### config.mk
export PLATFORM = asap7
export DESIGN_NAME = output_split_block
export DESIGN_NICKNAME = d
export VERILOG_FILES = /design/src/rtl/output_split_block.sv
export SDC_FILE = /design/constraint.sdc
export NUM_CORES = 1
export LEC_CHECK = 0
export BUFFER_PORTS_ARGS = -buffer_cell BUFx2_ASAP7_75t_R
export CAP_MARGIN = 20
export CORE_UTILIZATION = 60
export CORNER = TC
export DETAILED_ROUTE_END_ITERATION = 10
export GPL_ROUTABILITY_DRIVEN = 1
export PLACE_DENSITY = 0.94
export SLEW_MARGIN = 40
export SYNTH_ARGS = -nofsm -noshare
export SYNTH_HDL_FRONTEND = slang
export SYNTH_SLANG_ARGS = --single-unit
### constraint.sdc
# times in ps, capacitances in fF
create_clock -name clk -period 590 [get_ports clk]
set_input_delay 118 -clock clk [delete_from_list [all_inputs] [get_ports clk]]
set_output_delay 118 -clock clk [all_outputs]
set_load 1 [all_outputs]
### src/rtl/output_split_block.sv
// rtl/output_split_block.sv - steers merged router packets into per-destination output FIFOs
//
// Purpose:
//   Receive-side splitter. Each packet on the merged input stream carries a
//   3-bit destination field at in_data[DEST_MSB -: 3].
//     - Codes 0-3 go to port FIFOs 0-3.
//     - Code 4 goes to the core FIFO (index 4).
//     - Codes 5-7 are dropped and counted in a saturating counter.
//   Each destination owns a DEPTH-entry FIFO, so one stalled output does not
//   stop traffic to the others. The exception is a packet at the shared input
//   head whose own FIFO is full.
//
// Ports:
//   clk         clock, rising edge
//   rst_n       synchronous active-low reset
//   in_valid    merged input packet valid
//   in_data     merged input packet (WIDTH bits)
//   in_ready    input accepted when in_valid && in_ready
//   out_valid   per-destination valid (bits 0-3 ports, bit 4 core)
//   out_data    per-destination packet, slice i = [i*WIDTH +: WIDTH]
//   out_ready   per-destination ready
//   drop_count  saturating count of packets with an invalid destination
//   pkt_count   (SPLIT_STATS_EN only) 5 x 16-bit wrapping pop counters
//
// Optional feature macro: SPLIT_STATS_EN

module output_split_block #(
  parameter int WIDTH    = 11,
  parameter int DEST_MSB = 10,
  parameter int DEPTH    = 2,
  parameter int CNT_W    = 8
) (
  input  logic                 clk,
  input  logic                 rst_n,
  input  logic                 in_valid,
  input  logic [WIDTH-1:0]     in_data,
  output logic                 in_ready,
  output logic [4:0]           out_valid,
  output logic [5*WIDTH-1:0]   out_data,
  input  logic [4:0]           out_ready,
  output logic [CNT_W-1:0]     drop_count
`ifdef SPLIT_STATS_EN
  ,
  output logic [5*16-1:0]      pkt_count
`endif
);

  localparam int             PTR_W    = (DEPTH > 1) ? $clog2(DEPTH) : 1;
  localparam logic [PTR_W:0] FULL_CNT = (PTR_W + 1)'(DEPTH);

  logic [2:0]       dest;
  logic             dest_ok;
  logic             accept;
  logic [4:0]       full;
  logic [4:0]       push;
  logic [4:0]       pop;
  logic [CNT_W-1:0] drop_q;
  logic [CNT_W-1:0] drop_d;

  assign dest    = in_data[DEST_MSB -: 3];
  assign dest_ok = (dest <= 3'd4);

  // in_ready looks only at the destination code and FIFO occupancy, never at
  // out_ready. A full FIFO therefore refuses a packet even when it is being
  // popped in the same cycle.
  always_comb begin
    in_ready = 1'b0;
    if (rst_n) begin
      if (dest_ok) begin
        in_ready = !full[dest];
      end else begin
        in_ready = 1'b1;
      end
    end
  end

  assign accept = in_valid && in_ready;

  always_comb begin
    drop_d = drop_q;
    if (accept && !dest_ok && (drop_q != {CNT_W{1'b1}})) begin
      drop_d = drop_q + 1'b1;
    end
  end

  always_ff @(posedge clk) begin
    if (!rst_n) begin
      drop_q <= '0;
    end else begin
      drop_q <= drop_d;
    end
  end

  assign drop_count = drop_q;

  for (genvar g = 0; g < 5; g++) begin : g_fifo
    logic [WIDTH-1:0] mem_q [DEPTH];
    logic [PTR_W-1:0] rd_q;
    logic [PTR_W-1:0] wr_q;
    logic [PTR_W:0]   cnt_q;
    logic [PTR_W:0]   cnt_d;

    assign push[g]      = accept && dest_ok && (dest == 3'(g));
    assign pop[g]       = out_valid[g] && out_ready[g];
    assign full[g]      = (cnt_q == FULL_CNT);
    assign out_valid[g] = (cnt_q != '0);

    // Head is read straight from storage. It only changes on a pop, or on
    // the push into an empty FIFO, so the slice holds steady while stalled.
    assign out_data[g*WIDTH +: WIDTH] = out_valid[g] ? mem_q[rd_q] : '0;

    always_comb begin
      cnt_d = cnt_q;
      case ({push[g], pop[g]})
        2'b10:   cnt_d = cnt_q + 1'b1;
        2'b01:   cnt_d = cnt_q - 1'b1;
        default: cnt_d = cnt_q;
      endcase
    end

    always_ff @(posedge clk) begin
      if (!rst_n) begin
        rd_q  <= '0;
        wr_q  <= '0;
        cnt_q <= '0;
      end else begin
        cnt_q <= cnt_d;
        if (push[g]) begin
          mem_q[wr_q] <= in_data;
          wr_q        <= wr_q + 1'b1;
        end
        if (pop[g]) begin
          rd_q <= rd_q + 1'b1;
        end
      end
    end

`ifdef SPLIT_STATS_EN
    logic [15:0] pkt_q;

    always_ff @(posedge clk) begin
      if (!rst_n) begin
        pkt_q <= '0;
      end else if (pop[g]) begin
        pkt_q <= pkt_q + 16'd1;
      end
    end

    assign pkt_count[g*16 +: 16] = pkt_q;
`endif
  end

endmodule

# [After elaboration in Yosys (flattened, before gate mapping)]
# Memories as Yosys holds them, arrays and structs flattened. A register that Yosys moved wholly into a read port is not among the register bits.
# Cells that the tools add are included.
[word_totals] regBits=28 latchBits=0 wordCells=130 inputBits=19 rom_bits=0 n_memories=5 mem_bits_rw=110
[memory_table] name="g_fifo[0].mem_q" depth=2 word_bits=11 read_ports=1 rd_clocked_by_memory_dff=1 wr=1 line_no="97" source="logic [WIDTH-1:0] mem_q [DEPTH];"
[memory_table] name="g_fifo[1].mem_q" depth=2 word_bits=11 read_ports=1 rd_clocked_by_memory_dff=1 wr=1 line_no="97"
[memory_table] name="g_fifo[2].mem_q" depth=2 word_bits=11 read_ports=1 rd_clocked_by_memory_dff=1 wr=1 line_no="97"
[memory_table] name="g_fifo[3].mem_q" depth=2 word_bits=11 read_ports=1 rd_clocked_by_memory_dff=1 wr=1 line_no="97"
[memory_table] name="g_fifo[4].mem_q" depth=2 word_bits=11 read_ports=1 rd_clocked_by_memory_dff=1 wr=1 line_no="97"
[op_classes] shift=0 addsub=21 muxes=39 n_mul=0 n_eq_ne=20 magnitude_cmp=2 n_bitwise=0 n_div=0 n_reduce_logical=27
[ops] operator="$mux 11" n=5
[ops] operator="$mux 1" n=28
[ops] operator="$eq 2x2->1 const B" n=10
[ops] operator="$pmux 2 s2" n=5
[ops] operator="$reduce_bool 2->1" n=10
[ops] operator="$logic_and 1x1->1" n=14
[ops] operator="$add 1x1->1 const B" n=10
[ops] operator="$add 2x1->2 const B" n=5
[ops] operator="$eq 2x1->1 const B" n=5
[ops] operator="$sub 2x1->2 const B" n=5
[ops] operator="$add 8x1->8 const B" n=1
[ops] operator="$ne 8x8->1 const B" n=1
[ops] operator="$eq 3x2->1 const B" n=2
[ops] operator="$lt 3x4->1 const B" n=1
[ops] operator="$bmux 1 s3" n=1
[ops] operator="$eq 3x1->1 const B" n=1
[ops] operator="$eq 3x3->1 const B" n=1
[ops] operator="$le 3x3->1 const B" n=1
[ops] operator="$logic_not 3->1" n=1
[ops] operator="$logic_not 1->1" n=2

# [Depth between registers and ports, before layout]
# Gate-level depths: netlist of run 1.
[logic_depth] depth_word=12 depth_mapped=9 depth_no_buf=6

# [Worst setup path after synthesis of run 1]
# OpenSTA, ideal clock, no wires.
[synth_timing] path_kind="in2out" start="input in_data[9]" end="output in_ready" t_arrival_ps=250.9 path_stages=6 n_path_buf=1 setup_slack_ps=221.1 required_ps=472.0 path_cell_list="INVx2 > AND3x1 > OR3x1 > BUFx3 > NAND2x1 > AND3x1"
[synth_between] elab_chain_cells=5
[synth_lines] element="from (decl)" line_no="36" source="input logic [WIDTH-1:0] in_data,"
[synth_lines] element="$bmux 1 s3" line_no="70" source="in_ready = !full[dest];"
[synth_lines] element="$mux 1 (implied by the code)" line_no="70"
[synth_lines] element="$logic_not 1->1" line_no="70"
[synth_lines] element="$mux 1 (*)" line_no="69" source="if (dest_ok) begin"
[synth_lines] element="$mux 1 (*)" line_no="68" source="if (rst_n) begin"
[synth_lines] element="to (decl)" line_no="37" source="output logic in_ready,"
# Mark *: on every way between the ends. The rest lies on a longest branch, timed or not. The select of a mux whose other input is x is not followed.

# [Worst setup path in the final report of run 1]
[layout_timing] start="register g_fifo[0].cnt_q[1]" end="output in_ready"
[layout_between] elab_chain_cells=6
[layout_lines] element="from (decl)" line_no="100" source="logic [PTR_W:0] cnt_q;"
[layout_lines] element="from (signal assigned)" line_no="127" source="cnt_q <= cnt_d;"
[layout_lines] element="$eq 2x2->1" line_no="105" source="assign full[g] = (cnt_q == FULL_CNT);"
[layout_lines] element="$bmux 1 s3" line_no="70"
[layout_lines] element="$mux 1 (implied by the code)" line_no="70"
[layout_lines] element="$logic_not 1->1" line_no="70"
[layout_lines] element="$mux 1" line_no="69"
[layout_lines] element="$mux 1" line_no="68"
# No other way between the ends. The select of a mux whose other input is x is not followed.

==> impl_metrics.yaml, run 1 <==
power_and_ir_drop:
  power.leakage_nw: 104
  intPower_w: 0.000601
  power_w: 0.000773
  pwr-share-seq: 0.476
  p_sw_w: 0.000172
  power_frac_comb: 0.109
  peakVddDrop_mv: 2.43
  pwr_density_cell_nw_per_um2: 7300
  clockPowerShare: 0.414
  p_sw_frac: 0.222
cts:
  cts_max_path_buffers: 2
  cts.repair.resized: 0
  cts_hold_buf: 0
  clk_pin_slew_ps: 15
  numCtsBuffers: 17
  h-tree-depth: 4
  cts.sinks: 143
  cts_tree: "built"
  clock_latency_ps: 85
  cts_setup_buffers: 0
  cts_root_buf: "BUFx4"
critical_path:
  max_stage_delay_ps: 76
  cp-start-kind: "flop"
  cp_max_fo: 13
  crit_slowest_cell: "DFFHQNx1"
  crit_path_end_kind: "primary output"
  arrival_ps: 346
  cp_common_cell: "AND3x1"
  path_class: "reg -> out"
  cp_cell_sequence: "INVx1, AND3x1, OR3x1, NAND2x1, AND3x1, BUFx2"
  crit_required_ps: 472
drt:
  final_antenna_net_count: 0
  drc: 0
  via_per_inst: 6.78
  wl_per_cell_um: 1.71
  dr.pass1.iters: 4
  finalWirelength_um: 1520
  vias: 6044
  drt_iter0_drc: 205
die:
  die_y_um: 14.5
  top_level_ports: 88
  chipWidth_um: 14.5
  die_area_sq_um: 211
  initial_core_util: 0.608
  num_rows: 46
  core-area_sq_um: 155
layout:
  n_fill_cell: 729
  final_layout_size_suffix_gt1_frac: 0.375
  antenna_cells: 0
  post-route-util: 0.683
  final_net_count: 805
  final_area_sq_um: 106
  area_growth_pct: 12.3
yosys:
  avgSynthCellArea_sq_um: 0.130
  syn-num-nets: 746
  synth_flop_cell: "DFFHQNx1"
  async_reset_ff_frac: 0
  synth_area_sq_um: 94.2
  syn-instance-count: 727
  synth.distinct_cells: 32
  yosysWarnings: 1
  ys_ff_latch: 143
  ys_seq_area_frac: 0.443
grt:
  grt_max_degree: 39
  grt_pass1_wl_um: 2480
  grt_use_total: 0.0897
  gr-total-overflow: 0
  grt_pass1_vias: 5573
timing:
  grt_setup_unrepaired: "no"
  slew_viol_final: 0
  post-route-min-period_ps: 464
  fin_crit_sh: 0.787
  slew_headroom: 0.436
  fin_worst_skew_ps: 7.33
  tightest_slew_ps: 180
  fin_setup_tns_ps: 0
  finalSetupViolCount: 0
  clock.fmax_mhz: 2150
  hold_viol: 0
  holdWs_ps: 51.3
flow_run:
  cap_violations: 0
place:
  placed_area_sq_um: 99.0
  port_buffers: 87
  place.gp.congestion: 0.573
  place.detailed.hpwl_um: 1040
status:
  outcome: "complete, no violations"
worst_hold_path:
  min-delay-path-class: "reg -> reg"
-- placed cells by master (no fill, tap or decap), types with 4 or more instances in the layout --
| cell | n |
|---|---|
| BUFx4f | 5 |
| BUFx6f | 4 |
| BUFx10 | 19 |
| OA21x2 | 54 |
| OA211x2 | 59 |
| BUFx2 | 88 |
| OR2x2 | 15 |
| INVx1 | 84 |
| AND2x2 | 26 |
| AO211x2 | 4 |
| OR3x1 | 10 |
| DFFHQNx1 | 143 |
| OR4x1 | 6 |
| AND3x1 | 20 |
| NAND2x1 | 100 |
| AOI21x1 | 10 |
| AOI211x1 | 5 |
| BUFx3 | 4 |
| OAI21x1 | 7 |
| XNOR2x2 | 5 |
| AO21x1 | 53 |
| NOR2x1 | 56 |
-- path summary, 6_finish.rpt --
path                                            start               endpoint  slack [ps]  cells past startpoint
worst min register to register  g_fifo[3].mem_q[1][9]  g_fifo[3].mem_q[1][9]          51                      1
worst max-delay path               g_fifo[0].cnt_q[1]               in_ready         126                      6
worst min-delay path            g_fifo[3].mem_q[1][9]  g_fifo[3].mem_q[1][9]          51                      1
worst max register to register     g_fifo[0].cnt_q[1]  g_fifo[0].mem_q[1][6]         258                      6
-- layout make-up --
type | count | area, sq um | share of cell area
Multi-Input combinational cell | 443 | 44.1 | 0.417
Inverter | 86 | 3.79 | 0.0358
Clock inverter | 3 | 0.248 | 0.00234
Tap cell | 92 | 2.68 | 0.0254
Timing Repair Buffer | 95 | 7.28 | 0.0688
Sequential cell | 143 | 41.7 | 0.394
Clock buffer | 29 | 5.95 | 0.0562
-- worst max-delay path, delay by kind of cell (launching register included) --
kind                   cells  cell delay, ps
buffers and inverters      2              36
DFF                        1              76
and+or+nand+nor            4             148
-- cell usage after synthesis (15+ instances only) --
master	n	share of area
NAND2x1	100	0.093
NOR2x1	56	0.052
AND2x2	26	0.024
DFFHQNx1	143	0.44
BUFx2	39	0.030
AO21x1	53	0.049
OA211x2	59	0.073
OR2x2	15	0.014
OA21x2	54	0.059
AND3x1	20	0.019
INVx1	84	0.039
-- power groups by stage --
| stage | clock [W] | sequential (W) | combinational [W] |
|---|---|---|---|
| after floorplan | 0 | 0.000374 | 0.0000769 |
| final | 0.000320 | 0.000368 | 0.0000844 |
| after global placement | 0 | 0.000376 | 0.0000818 |
| after CTS | 0.000321 | 0.000368 | 0.0000840 |
| after global routing | 0.000331 | 0.000369 | 0.0000897 |
| after detailed placement | 0 | 0.000376 | 0.0000835 |
-- kinds of logic (layout without fill, tap and decap cells) --
logic type,Yosys count,in the layout,synth area share
and+or+nand+nor,241,241,0.231
xor gates and xnor gates,8,8,0.0136
buffers and inverters,141,213,0.0887
DFF,143,143,0.443
AOI/OAI and AO/OA,194,194,0.224
-- metal layers --
| metal | routed length (um) | global-route usage | vias to the layer above |
|---|---|---|---|
| M4 | 141 | 0.0331 | 71 |
| M5 | 63 | 0.0329 | 0 |
| M6 | 0 | 0 | 0 |
| M2 | 588 | 0.199 | 3193 |
| M7 | 0 | 0 | - |
| M1 | - | - | 2487 |
| M3 | 728 | 0.174 | 293 |
-- registers in the layout (all words and copies together) (netlist names), named ones only --
name / count
g_fifo.rd_q: 5
g_fifo.wr_q: 5
g_fifo.cnt_q: 10
g_fifo.mem_q: 110
drop_count: 8
-- metrics by stage --
step                std cells  setup slack (ps)
global placement          855               155
floorplan                 727               221
detailed placement        855               152
CTS                       887               126
global route              891               109
finish                    891               126
Note: power is estimated with default switching activity, not from simulation.
==> run 2: changes to the inputs <==
ABC_AREA = 1   (was unset)
CORE_UTILIZATION = 59   (was 60)
PLACE_DENSITY = 0.93   (was 0.94)
clock period = 460 ps   (was 590 ps; I/O delays follow)
==> run 2 against run 1 <==
  * Hold slack worse by 10 ps
  * Sequential cell count stayed put
  * Routed wire length grew 11%
  * Global-route usage is 0.81 points higher
  * Total power grew 23%
  * Clock power grew 16%
  * Non-clock buffer count increased by 13
  * Synthesized area increased by 2.2%
  * Critical path type unchanged
==> impl_metrics.yaml, run 2 <==
status:
  outcome: "complete, no violations"
layout:
  final_net_count: 862
  area_growth_pct: 13.2
  multi_input_area_sq_um: 45.3
  largest_register_ffs: 110
  top_register: "g_fifo.mem_q"
  mostFrequentLayoutCells: "143 x DFFHQNx1, 111 x NOR2x1, 108 x INVx1"
  final_common_cell: "DFFHQNx1"
  final_layout_size_suffix_gt1_frac: 0.330
  seq_area_sq_um: 41.7
  n_fill_cell: 777
  antenna_cells: 0
drt:
  vias: 6292
  drt_iter0_drc: 165
  drc: 0
  finalWirelength_um: 1690
  dr.pass1.iters: 4
  via_per_inst: 6.63
  wl_per_cell_um: 1.78
  final_antenna_net_count: 0
yosys:
  avgSynthCellArea_sq_um: 0.128
  ys_seq_area_frac: 0.433
  synth_common_cells: "143 x DFFHQNx1, 111 x NOR2x1, 108 x INVx1, 84 x NAND2x1, 70 x AO21x1"
  syn-instance-count: 755
  synth.most_common_cell: "DFFHQNx1"
  synth.top_cell.area_share: 0.433
  synth.distinct_cells: 25
  synth_area_sq_um: 96.3
  yosys-top-cells-area: "DFFHQNx1 43%, NOR2x1 10%, NAND2x1 7.6%"
  yosysTopAreaCell: "DFFHQNx1"
  async_reset_ff_frac: 0
  synth_flop_cell: "DFFHQNx1"
  ys_ff_latch: 143
  yosysWarnings: 1
  syn-num-nets: 774
cts:
  cts.repair.resized: 0
  cts_setup_buffers: 0
  cts.sinks: 143
  clock_latency_ps: 87
  h-tree-depth: 4
  cts_tree: "built"
  cts_hold_buf: 0
  cts_max_path_buffers: 2
  numCtsBuffers: 17
  clk_pin_slew_ps: 15
  cts_root_buf: "BUFx4"
critical_path:
  r2r_cells: 12
  crit_required_ps: 368
  cp_max_fo: 5
  path_class: "reg -> out"
  cp-start-kind: "flop"
  r2r_end: "g_fifo[4].mem_q[1][5]"
  r2r_start: "g_fifo[2].cnt_q[1]"
  crit_path_end_kind: "primary output"
  arrival_ps: 311
  r2r_slack_ps: 87
power_and_ir_drop:
  peakVddDrop_mv: 2.82
  power.leakage_nw: 106
  pwr_density_cell_nw_per_um2: 8740
  power_w: 0.000952
die:
  die_area_sq_um: 218
  initial_core_util: 0.595
  chipWidth_um: 14.8
  die_y_um: 14.8
  core-area_sq_um: 162
  num_rows: 47
  top_level_ports: 88
grt:
  grt_pass1_wl_um: 2700
  grt_max_degree: 23
  gr-max-usage-layer: "M2"
  use_m4: 0.0377
  grt_pass1_vias: 5831
  grt_use_total: 0.0978
  gr-total-overflow: 0
  use_m2: 0.218
  use_m3: 0.195
place:
  port_buffers: 87
  place.detailed.hpwl_um: 1190
  place.gp.congestion: 0.571
worst_hold_path:
  min-delay-path-class: "in -> reg"
  whs_endpoint: "g_fifo[4].mem_q[0][6]"
  worstHoldStart: "in_data[6]"
  hold_depth: 2
timing:
  grt_setup_unrepaired: "no"
  slew_viol_final: 0
  finalSetupViolCount: 0
  hold_viol: 0
  fin_setup_tns_ps: 0
  slew_headroom: 0.726
  fin_worst_skew_ps: 9.16
  fin_crit_sh: 0.876
  tightest_slew_ps: 87.7
  post-route-min-period_ps: 403
  clock.fmax_mhz: 2480
flow_run:
  cap_violations: 0
-- run 2: cell count changes in the layout (fill, tap and decap cells not counted), sizes merged, moves of 6 or more --
cell	previous run	this run
OR2	15	0
NOR3	1	9
NOR2	57	117
AO21	54	101
BUF	124	133
OA21	54	15
AND2	26	20
AOI21	10	16
OR3	10	0
NAND2	101	87
OR4	6	0
INV	89	121
-- run 2: power breakdown --
part           internal, W  switching, W
Clock             0.000227      0.000143
Combinational    0.0000676     0.0000495
Sequential        0.000434     0.0000312
Total             0.000728      0.000224
-- run 2: worst max path at each step --
stage	startpoint	to	slack, ps	cells past startpoint
after floorplan	rst_n	g_fifo[3].mem_q[0][8]	105	11
after global placement	rst_n	g_fifo[4].mem_q[1][3]	59	11
after detailed placement	in_data[9]	g_fifo[4].mem_q[1][4]	52	13
after CTS	g_fifo[0].cnt_q[1]	in_ready	55	8
after global routing	g_fifo[2].cnt_q[1]	in_ready	40	8
final	g_fifo[2].cnt_q[1]	in_ready	57	8
-- run 2: routing by layer --
metal / vias to the layer above / routed length [um]
M2: 3326 / 629
M6: 0 / 0
M1: 2588 / -
M5: 0 / 51
M7: - / 0
M4: 59 / 187
M3: 319 / 824
-- run 2: cell type report --
| class | instances | share of cell area |
|---|---|---|
| Sequential cell | 143 | 0.383 |
| Multi-Input combinational cell | 458 | 0.416 |
| Timing Repair Buffer | 108 | 0.0793 |
| Inverter | 115 | 0.0474 |
| Tap cell | 94 | 0.0252 |
| Clock buffer | 25 | 0.0456 |
| Clock inverter | 6 | 0.00428 |
-- run 2: metrics by stage --
step | setup WS [ps] | std cells | hold WS, ps | instance area, sq um | utilization
after floorplan | 105 | 755 | 49.5 | 96.3 | -
after global placement | 58.8 | 908 | 50.5 | 102 | 0.632
after detailed placement | 51.8 | 908 | 50.8 | 102 | 0.632
after CTS | 55.3 | 939 | 41.8 | 108 | 0.666
after global routing | 39.9 | 949 | 37.3 | 109 | 0.674
final | 56.9 | 949 | 40.8 | 109 | 0.674
-- run 2: worst max-delay path, stage by stage (launching register included) --
cell      delay [ps]
DFFHQNx1          64
INVx1             23
NAND2x1           18
NAND2x1           20
NAND3x1           12
OAI21x1           21
BUFx3             31
INVx1             13
BUFx2             21
-- run 2: kinds of logic after synthesis --
kind of cell | Yosys count | share of synthesized area
AO/OA/AOI/OAI | 199 | 0.218
flip-flops | 143 | 0.433
XOR/XNOR | 2 | 0.00333
buffers and inverters | 154 | 0.0965
AND/OR/NAND/NOR | 257 | 0.249
==> run 3: changes to the inputs <==
CORE_UTILIZATION = 60   (was 59)
CTS_BUF_LIST = BUFx4_ASAP7_75t_R   (was unset)
PLACE_DENSITY = 0.94   (was 0.93)
==> run 3 against run 2 <==
  * Non-clock buffer count stayed put
  * Sequential cell count stayed put
  * Register-to-register slack better by 12 ps
  * Utilization is 0.33 points higher
  * Highest routed layer unchanged
  * Critical path type unchanged
  * Routed wire length is 1.5% lower
  * First-iteration DRC count is 38% higher
  * Design area is 2.5% lower
  * Via count is 1.3% higher
  * Combinational power hardly changed
==> impl_metrics.yaml, run 3 (synthesis gave the netlist of run 2 again) <==
timing:
  slew_viol_final: 0
  tightest_slew_ps: 182
  fin_crit_sh: 0.858
  finalSetupViolCount: 0
  fin_setup_tns_ps: 0
  hold_viol: 0
  post-route-min-period_ps: 395
  slew_headroom: 0.433
  grt_setup_unrepaired: "no"
  fin_worst_skew_ps: 5.99
  clock.fmax_mhz: 2530
critical_path:
  crit_required_ps: 368
  r2r_end: "g_fifo[4].mem_q[1][6]"
  crit_end: "in_ready"
  r2r_slack_ps: 99
  cp_cell_sequence: "INVx1, NAND2x1, NAND2x1, NAND3x1, OAI21x1, BUFx3, INVx1, BUFx2"
  timing.critical_path.from: "g_fifo[0].cnt_q[1]"
  max_stage_delay_ps: 67
  crit_path_end_kind: "primary output"
  cp_max_fo: 5
  path_class: "reg -> out"
  r2r_start: "g_fifo[2].cnt_q[1]"
  cp-start-kind: "flop"
  crit_slowest_cell: "DFFHQNx1"
  r2r_cells: 12
  arrival_ps: 303
drt:
  wl_per_cell_um: 1.76
  drc: 0
  vias: 6371
  drt_iter0_drc: 227
  via_per_inst: 6.73
  finalWirelength_um: 1670
  dr.pass1.iters: 4
  final_antenna_net_count: 0
layout:
  multi_input_area_sq_um: 45.3
  final_common_cell: "DFFHQNx1"
  n_fill_cell: 796
  largest_register_ffs: 110
  seq_area_sq_um: 41.7
  final_net_count: 862
  final_layout_size_suffix_gt1_frac: 0.330
  top_register: "g_fifo.mem_q"
  antenna_cells: 0
  final_area_sq_um: 106
  mostFrequentLayoutCells: "143 x DFFHQNx1, 111 x NOR2x1, 108 x INVx1"
  area_growth_pct: 10.4
die:
  chipWidth_um: 14.7
  num_rows: 46
  die_area_sq_um: 215
  core-area_sq_um: 157
  die_y_um: 14.7
  top_level_ports: 88
  initial_core_util: 0.614
cts:
  cts.repair.resized: 0
  cts.sinks: 143
  numCtsBuffers: 17
  cts_hold_buf: 0
  cts_max_path_buffers: 2
  cts_root_buf: "BUFx4"
  clock_latency_ps: 75
  h-tree-depth: 4
  cts_tree: "built"
  cts_setup_buffers: 0
  clk_pin_slew_ps: 23
flow_run:
  cap_violations: 0
power_and_ir_drop:
  power.leakage_nw: 101
  peakVddDrop_mv: 2.70
  pwr_density_cell_nw_per_um2: 7480
grt:
  grt_pass1_wl_um: 2650
  grt_use_total: 0.0963
  gr-total-overflow: 0
  grt_max_degree: 23
  grt_pass1_vias: 5772
place:
  port_buffers: 87
  place.gp.congestion: 0.568
  placed_area_sq_um: 102
  place.detailed.hpwl_um: 1190
status:
  outcome: "complete, no violations"
worst_hold_path:
  min-delay-path-class: "in -> reg"
==> run 3: through the flow <==
stage	hold slack [ps]	cells	power (W)	worst slack, ps	utilization
final	51.0	947	0.000795	65.5	0.677
after global routing	46.1	947	0.000814	50.1	0.677
after CTS	49.7	939	0.000795	64.8	0.670
after detailed placement	51.1	908	0.000592	64.7	0.652
after global placement	50.7	908	0.000589	72.5	0.652
after floorplan	49.5	755	0.000575	105	-
==> run 3: routing by layer <==
layer | global-route usage | wire length [um]
M2 | 0.213 | 611
M3 | 0.198 | 830
M4 | 0.0318 | 184
M5 | 0.0260 | 41
M6 | 0 | 0
M7 | 0 | 0
==> run 3: area by class of cell <==
type / instances / area share
Multi-Input combinational cell: 458 / 0.426
Sequential cell: 143 / 0.392
Timing Repair Buffer: 108 / 0.0808
Inverter: 115 / 0.0486
Tap cell: 92 / 0.0252
Clock buffer: 22 / 0.0211
Clock inverter: 9 / 0.00576
==> run 3: worst min-delay path by stage <==
stage / start / cells after the start / slack, ps / to
floorplan: g_fifo[1].mem_q[1][8] / 1 / 49 / g_fifo[1].mem_q[1][8]
detailed placement: g_fifo[1].mem_q[1][8] / 1 / 51 / g_fifo[1].mem_q[1][8]
finish: in_data[7] / 2 / 51 / g_fifo[1].mem_q[0][7]
global route: in_data[7] / 2 / 46 / g_fifo[1].mem_q[0][7]
global placement: g_fifo[1].mem_q[1][8] / 1 / 51 / g_fifo[1].mem_q[1][8]
CTS: in_data[7] / 2 / 50 / g_fifo[4].mem_q[0][7]
==> run 3: power breakdown <==
part | total, W | internal, W | switching, W
registers | 0.000462 | 0.000430 | 0.0000319
clock network | 0.000216 | 0.0000909 | 0.000125
logic | 0.000117 | 0.0000677 | 0.0000489
==> run 3: critical path, delay by kind of cell, from the launching register on <==
kind | cells | cell delay [ps]
AND/OR/NAND/NOR | 3 | 57
buffers and inverters | 4 | 83
flip-flops | 1 | 67
AO/OA/AOI/OAI | 1 | 18
